[src/rtl/lifo_drain_ctrl.sv]
// Pops N (or all) words from the stack and streams them top-first; first word valid 3 cycles after start.
// Backpressure: a 3-entry buffer absorbs the stack's read latency, and rd is throttled so the buffer never overflows.
module lifo_drain_ctrl #(
    parameter int DATA_W = 32,
    parameter int CNT_W  = 10
) (
    input  logic              clk,
    input  logic              rst,
    input  logic              start,
    input  logic [CNT_W-1:0]  pop_count,
    output logic              busy,
    output logic              done,
    output logic [CNT_W-1:0]  popped,
    output logic              lifo_rd,
    input  logic              lifo_empty,
    input  logic [DATA_W-1:0] lifo_data,
    output logic              m_valid,
    input  logic              m_ready,
    output logic [DATA_W-1:0] m_data
);

    typedef enum logic [1:0] {IDLE, DRAIN, DONE} state_t;

    state_t            state, state_nxt;
    logic [CNT_W-1:0]  target;
    logic [CNT_W-1:0]  issued;
    logic [CNT_W-1:0]  popped_q;
    logic              inflight;
    logic [1:0]        occ;
    logic [1:0]        head;
    logic [1:0]        tail;
    logic [DATA_W-1:0] fifo_mem [3];
    logic              rd_en;
    logic              pop;
    logic              finished;

    function automatic logic [1:0] ptr_inc(input logic [1:0] p);
        return (p == 2'd2) ? 2'd0 : p + 2'd1;
    endfunction

    assign pop = (occ != 2'd0) && m_ready;

    always_comb begin
        rd_en = 1'b0;
        if (state == DRAIN) begin
            rd_en = !lifo_empty
                 && (target == '0 || issued < target)
                 && (({1'b0, occ} + {2'b00, inflight}) < 3'd3);
        end
    end

    // Evaluated on post-update occupancy so done lands the cycle after the last handshake.
    always_comb begin
        finished = !inflight && !rd_en
                && (occ == 2'd0 || (occ == 2'd1 && pop))
                && (lifo_empty || (target != '0 && issued == target));
    end

    always_comb begin
        state_nxt = state;
        case (state)
            IDLE:    if (start)    state_nxt = DRAIN;
            DRAIN:   if (finished) state_nxt = DONE;
            DONE:    state_nxt = IDLE;
            default: state_nxt = IDLE;
        endcase
    end

    always_ff @(posedge clk) begin
        if (rst) begin
            state    <= IDLE;
            target   <= '0;
            issued   <= '0;
            popped_q <= '0;
            inflight <= 1'b0;
            occ      <= 2'd0;
            head     <= 2'd0;
            tail     <= 2'd0;
        end else begin
            state    <= state_nxt;
            inflight <= rd_en;
            if (state == IDLE && start) begin
                target   <= pop_count;
                issued   <= '0;
                popped_q <= '0;
            end else begin
                if (rd_en) issued   <= issued + CNT_W'(1);
                if (pop)   popped_q <= popped_q + CNT_W'(1);
            end
            if (inflight) tail <= ptr_inc(tail);
            if (pop)      head <= ptr_inc(head);
            if (inflight && !pop)      occ <= occ + 2'd1;
            else if (!inflight && pop) occ <= occ - 2'd1;
        end
    end

    always_ff @(posedge clk) begin
        if (inflight) fifo_mem[tail] <= lifo_data;
    end

    assign busy    = (state != IDLE);
    assign done    = (state == DONE);
    assign popped  = popped_q;
    assign lifo_rd = rd_en;
    assign m_valid = (occ != 2'd0);
    assign m_data  = m_valid ? fifo_mem[head] : '0;

endmodule

[config.mk]
export PLATFORM = ihp-sg13g2
export DESIGN_NAME = lifo_drain_ctrl
export DESIGN_NICKNAME = d
export VERILOG_FILES = /design/src/rtl/lifo_drain_ctrl.sv
export SDC_FILE = /design/constraint.sdc
export NUM_CORES = 1
export LEC_CHECK = 0
export ABC_CLOCK_PERIOD_IN_PS = 1300
export BUFFER_PORTS_ARGS = -buffer_cell sg13g2_buf_2
export CAP_MARGIN = 10
export CORE_ASPECT_RATIO = 0.7
export CORE_UTILIZATION = 45
export CTS_CLUSTER_SIZE = 7
export DETAILED_ROUTE_END_ITERATION = 8
export GPL_TIMING_DRIVEN = 0
export HOLD_SLACK_MARGIN = 0.05
export PLACE_DENSITY = 0.81
export RECOVER_POWER = 50
export SETUP_SLACK_MARGIN = 0.02
export SKIP_LAST_GASP = 1
export SLEW_MARGIN = 0
export SYNTH_ARGS = -nofsm -noshare
export SYNTH_HDL_FRONTEND = slang
export SYNTH_SLANG_ARGS = --single-unit
[constraint.sdc]
create_clock -name clk -period 1.3 [get_ports clk]
set_input_delay 0.26 -clock clk [delete_from_list [all_inputs] [get_ports clk]]
set_output_delay 0.26 -clock clk [all_outputs]
set_load 0.05 [all_outputs]
==> qor.yml <==
status:
  status: "finished with violations"
  violations: "fanout limit, setup timing"
critical_path:
  critPathRequiredTime_ns: 1.04
  reg2reg_from: "inflight$_SDFF_PP0_"
  cp_max_fo: 6
  end_kind: "output port"
  crit_chain: "buf_8, nand2b_1, nand3_1, buf_1, nor4_2, nor2b_2, nor2_2, buf_8"
  max_stage_delay_ns: 0.18
  cpMaxStageDelayCell: "dfrbpq_1"
  path_class: "flop to output port"
  cp_common_cell: "buf_8"
  crit_start: "issued[5]$_SDFFE_PP0P_"
  cp.arrival_ns: 1.38
  cp-start-kind: "flop"
global_route:
  grt.overflow.total: 0
  grt_pass1_vias: 5735
  antenna_found_initial: 0
  grt_pass1_wl_mm: 39.7
  grt_use_total_pct: 8.64
  grt_max_degree: 17
run:
  maxCapViolCount: 0
floorplan:
  ioPinCount: 93
  fp.dieArea_mm2: 0.0399
  nWellTaps: 0
  coreArea_mm2: 0.0266
  die_y_um: 173
  die_x_um: 231
  row_count: 36
  initial_core_util_pct: 45.6
power_and_ir_drop:
  p_comb_share_pct: 14.0
  p_leak_nw: 725
  p_sw_share_pct: 19.8
  seqPwrFrac_pct: 49.2
  intPower_mw: 11.4
  p_per_area_mw_per_mm2: 788
  clkPwrFrac_pct: 36.8
  p_sw_mw: 2.80
  peakVddDrop_v: 0.0154
final_layout:
  finalNonFillerCells: 983
  drive_above_1_share_pct: 33.4
  insertedDiodeCount: 0
  areaGrowthSynthToFinish_pct: 47.9
  nNetsFinal: 1023
  fill_cells: 1174
  finalInstanceArea_mm2: 0.0180
drt:
  drt-total-wl_mm: 26.3
  drt_pre_antenna_iters: 4
  antenna_left: 0
  drc: 0
  wl_per_cell_um: 26.7
  vias: 5413
  drtIter0Drc: 294
  viasPerCell: 5.51
clock_network:
  clk_pin_slew_ns: 0.02
  clock_latency_ns: 0.37
  numCtsBuffers: 49
  clockBufferDepth: 3
  cts_tree: "built"
  htree_levels: 5
  clock-sinks: 137
  cts-root-buf: "buf_8"
logic_synthesis:
  syn_inst: 631
  ys_warn_count: 1
  seq_area_frac_synth_pct: 55.2
  syn_avg_cell_area_um2: 19.3
  ys_seq_elements: 137
  netlist_area_mm2: 0.0122
  yosysUniqueCellTypes: 34
sta:
  rsz0062_at_grt: "yes"
  fin_crit_sh_pct: 126
  fin_crit_ns: 1.64
  report.final.hold_viol_count: 0
  relSlewSlack_pct: 89.1
  final_critical_path_setup_slack_ns: -0.337
  final_max_slew_viol_count: 0
  max_freq_mhz: 611
  drv_fanout: 1
  finalSetupViolCount: 56
  worst_pin_slew_ns: 0.274
  clock_skew_ns: 0.00869
place:
  dp_cells: 890
  dp_hpwl_mm: 17.6
  io_buffers: 92
  placed_area_mm2: 0.0142
  routabilityCongestion: 0.506
worst_hold_path:
  min_from: "pop_count[1]"
  min_path_type: "input port to flop"
synthesized netlist by cell type, drive strengths merged:
cell type	n	area, µm²
dfrbpq	137	6710
mux2	105	1910
a21oi	74	677
nor2	70	512
nand2b	48	435
buf	45	445
nand2	38	279
inv	19	103
nor2b	11	103
a22oi	10	108
nor3	10	90.7
nand3	9	81.6
nor4	8	142
and2	7	63.5
xnor2	7	102
xor2	7	102
nand4	6	65.3
o21ai	6	54.4
and4	3	43.5
nand3b	3	38.1
a21o	2	25.4
a221oi	2	29.0
and3	2	25.4
or2	1	9.07
tiehi	1	7.26
placed cells by master (no fill, tap or decap), types with 5 or more instances in the layout:
cell and count:
dfrbpq_2 10, a21oi_1 13, nor2_1 36, tiehi 137, mux2_1 105, xor2_1 7
nand4_1 6, nand2_1 28, and2_1 7, nand2b_1 47, nor2_2 34, nor4_2 8
o21ai_1 6, a22oi_1 10, buf_8 92, nand3_1 9, buf_1 58, xnor2_1 7
buf_4 12, inv_1 27, buf_16 29, nor2b_1 8, a21oi_2 61, nor3_1 5
nand2_2 10, dfrbpq_1 127, buf_2 60, nor3_2 5
per-stage QoR:
stage                     hold slack, ns  setup TNS, ns  utilization [%]  setup slack, ns  power [mW]
after floorplan                    0.296              0                -           0.0385        8.00
after global placement             0.308          -1.92             52.5           -0.104        8.30
after detailed placement           0.310          -8.08             53.3           -0.276        8.38
after CTS                         0.0549          -7.33             65.7           -0.309        14.0
after global routing              0.0553         -12.54             67.5           -0.404        14.6
final                             0.0731          -6.61             67.5           -0.337        14.2
power groups by stage:
stage,clock network [mW],logic (mW),registers (mW)
after floorplan,0,1.12,6.87
after global placement,0,1.36,6.93
after detailed placement,0,1.41,6.97
after CTS,5.24,1.77,6.94
after global routing,5.49,2.14,7.02
final,5.22,1.98,6.97
worst max-delay path: cells and delay by family (launching register included):
kind          cells  cell delay, ns
buf+inv           3            0.28
flops             1            0.18
simple gates      5            0.55
timing repair:
action,4_1_cts,5_1_grt
setup endpoints to repair,74,105
resized for setup,242,94
hold buffers,1,0
setup buffers,27,23
endpoints found under the hold margin,1,0
pin swaps,58,56
kinds of logic after synthesis:
logic type / count (synthesis) / synth area share (%)
AO/OA/AOI/OAI: 94 / 7.35
buffers and inverters: 64 / 4.51
AND/OR/NAND/NOR: 216 / 15.5
flip-flops: 137 / 55.2
multiplexers: 105 / 15.7
XOR/XNOR: 14 / 1.67
other: 1 / 0.0597
final timing paths:
kind                                                  end  slack, ns  cells past startpoint
worst min-delay path               target[1]$_SDFFE_PP0P_       0.07                      3
worst max-delay path                              lifo_rd      -0.34                      8
worst min register to register  fifo_mem[1][23]$_DFFE_PP_       0.31                      1
worst max register to register     issued[8]$_SDFFE_PP0P_      -0.12                      9
metal layers:
metal   wire length (µm)  vias up  GRT usage, %
Metal5                15        -             0
Metal4               700        2         0.125
Metal3             11200      113          13.4
Metal2             14400     2469          22.2
Metal1                 -     2829             -
area by class of cell:
cell class              count  area (µm²)  share of cell area (%)
flip-flops and latches    137        6730                    37.4
inverters                  19         116                   0.646
clock inverters             9        49.0                   0.272
clock buffers              49        1500                    8.36
tie cells                 137         994                    5.53
repair buffers            164        2520                    14.0
plain buffers              39         619                    3.44
multi-input cells         429        5460                    30.3
state kept, by name, summed over array words and instances (netlist names), 2 cells and up, named ones only:
| register | count |
|---|---|
| issued | 10 |
| target | 10 |
| state | 2 |
| occ | 2 |
| popped | 10 |
| fifo_mem | 96 |
| head | 2 |
| tail | 2 |
No activity file was read; power rests on OpenSTA's default activity.
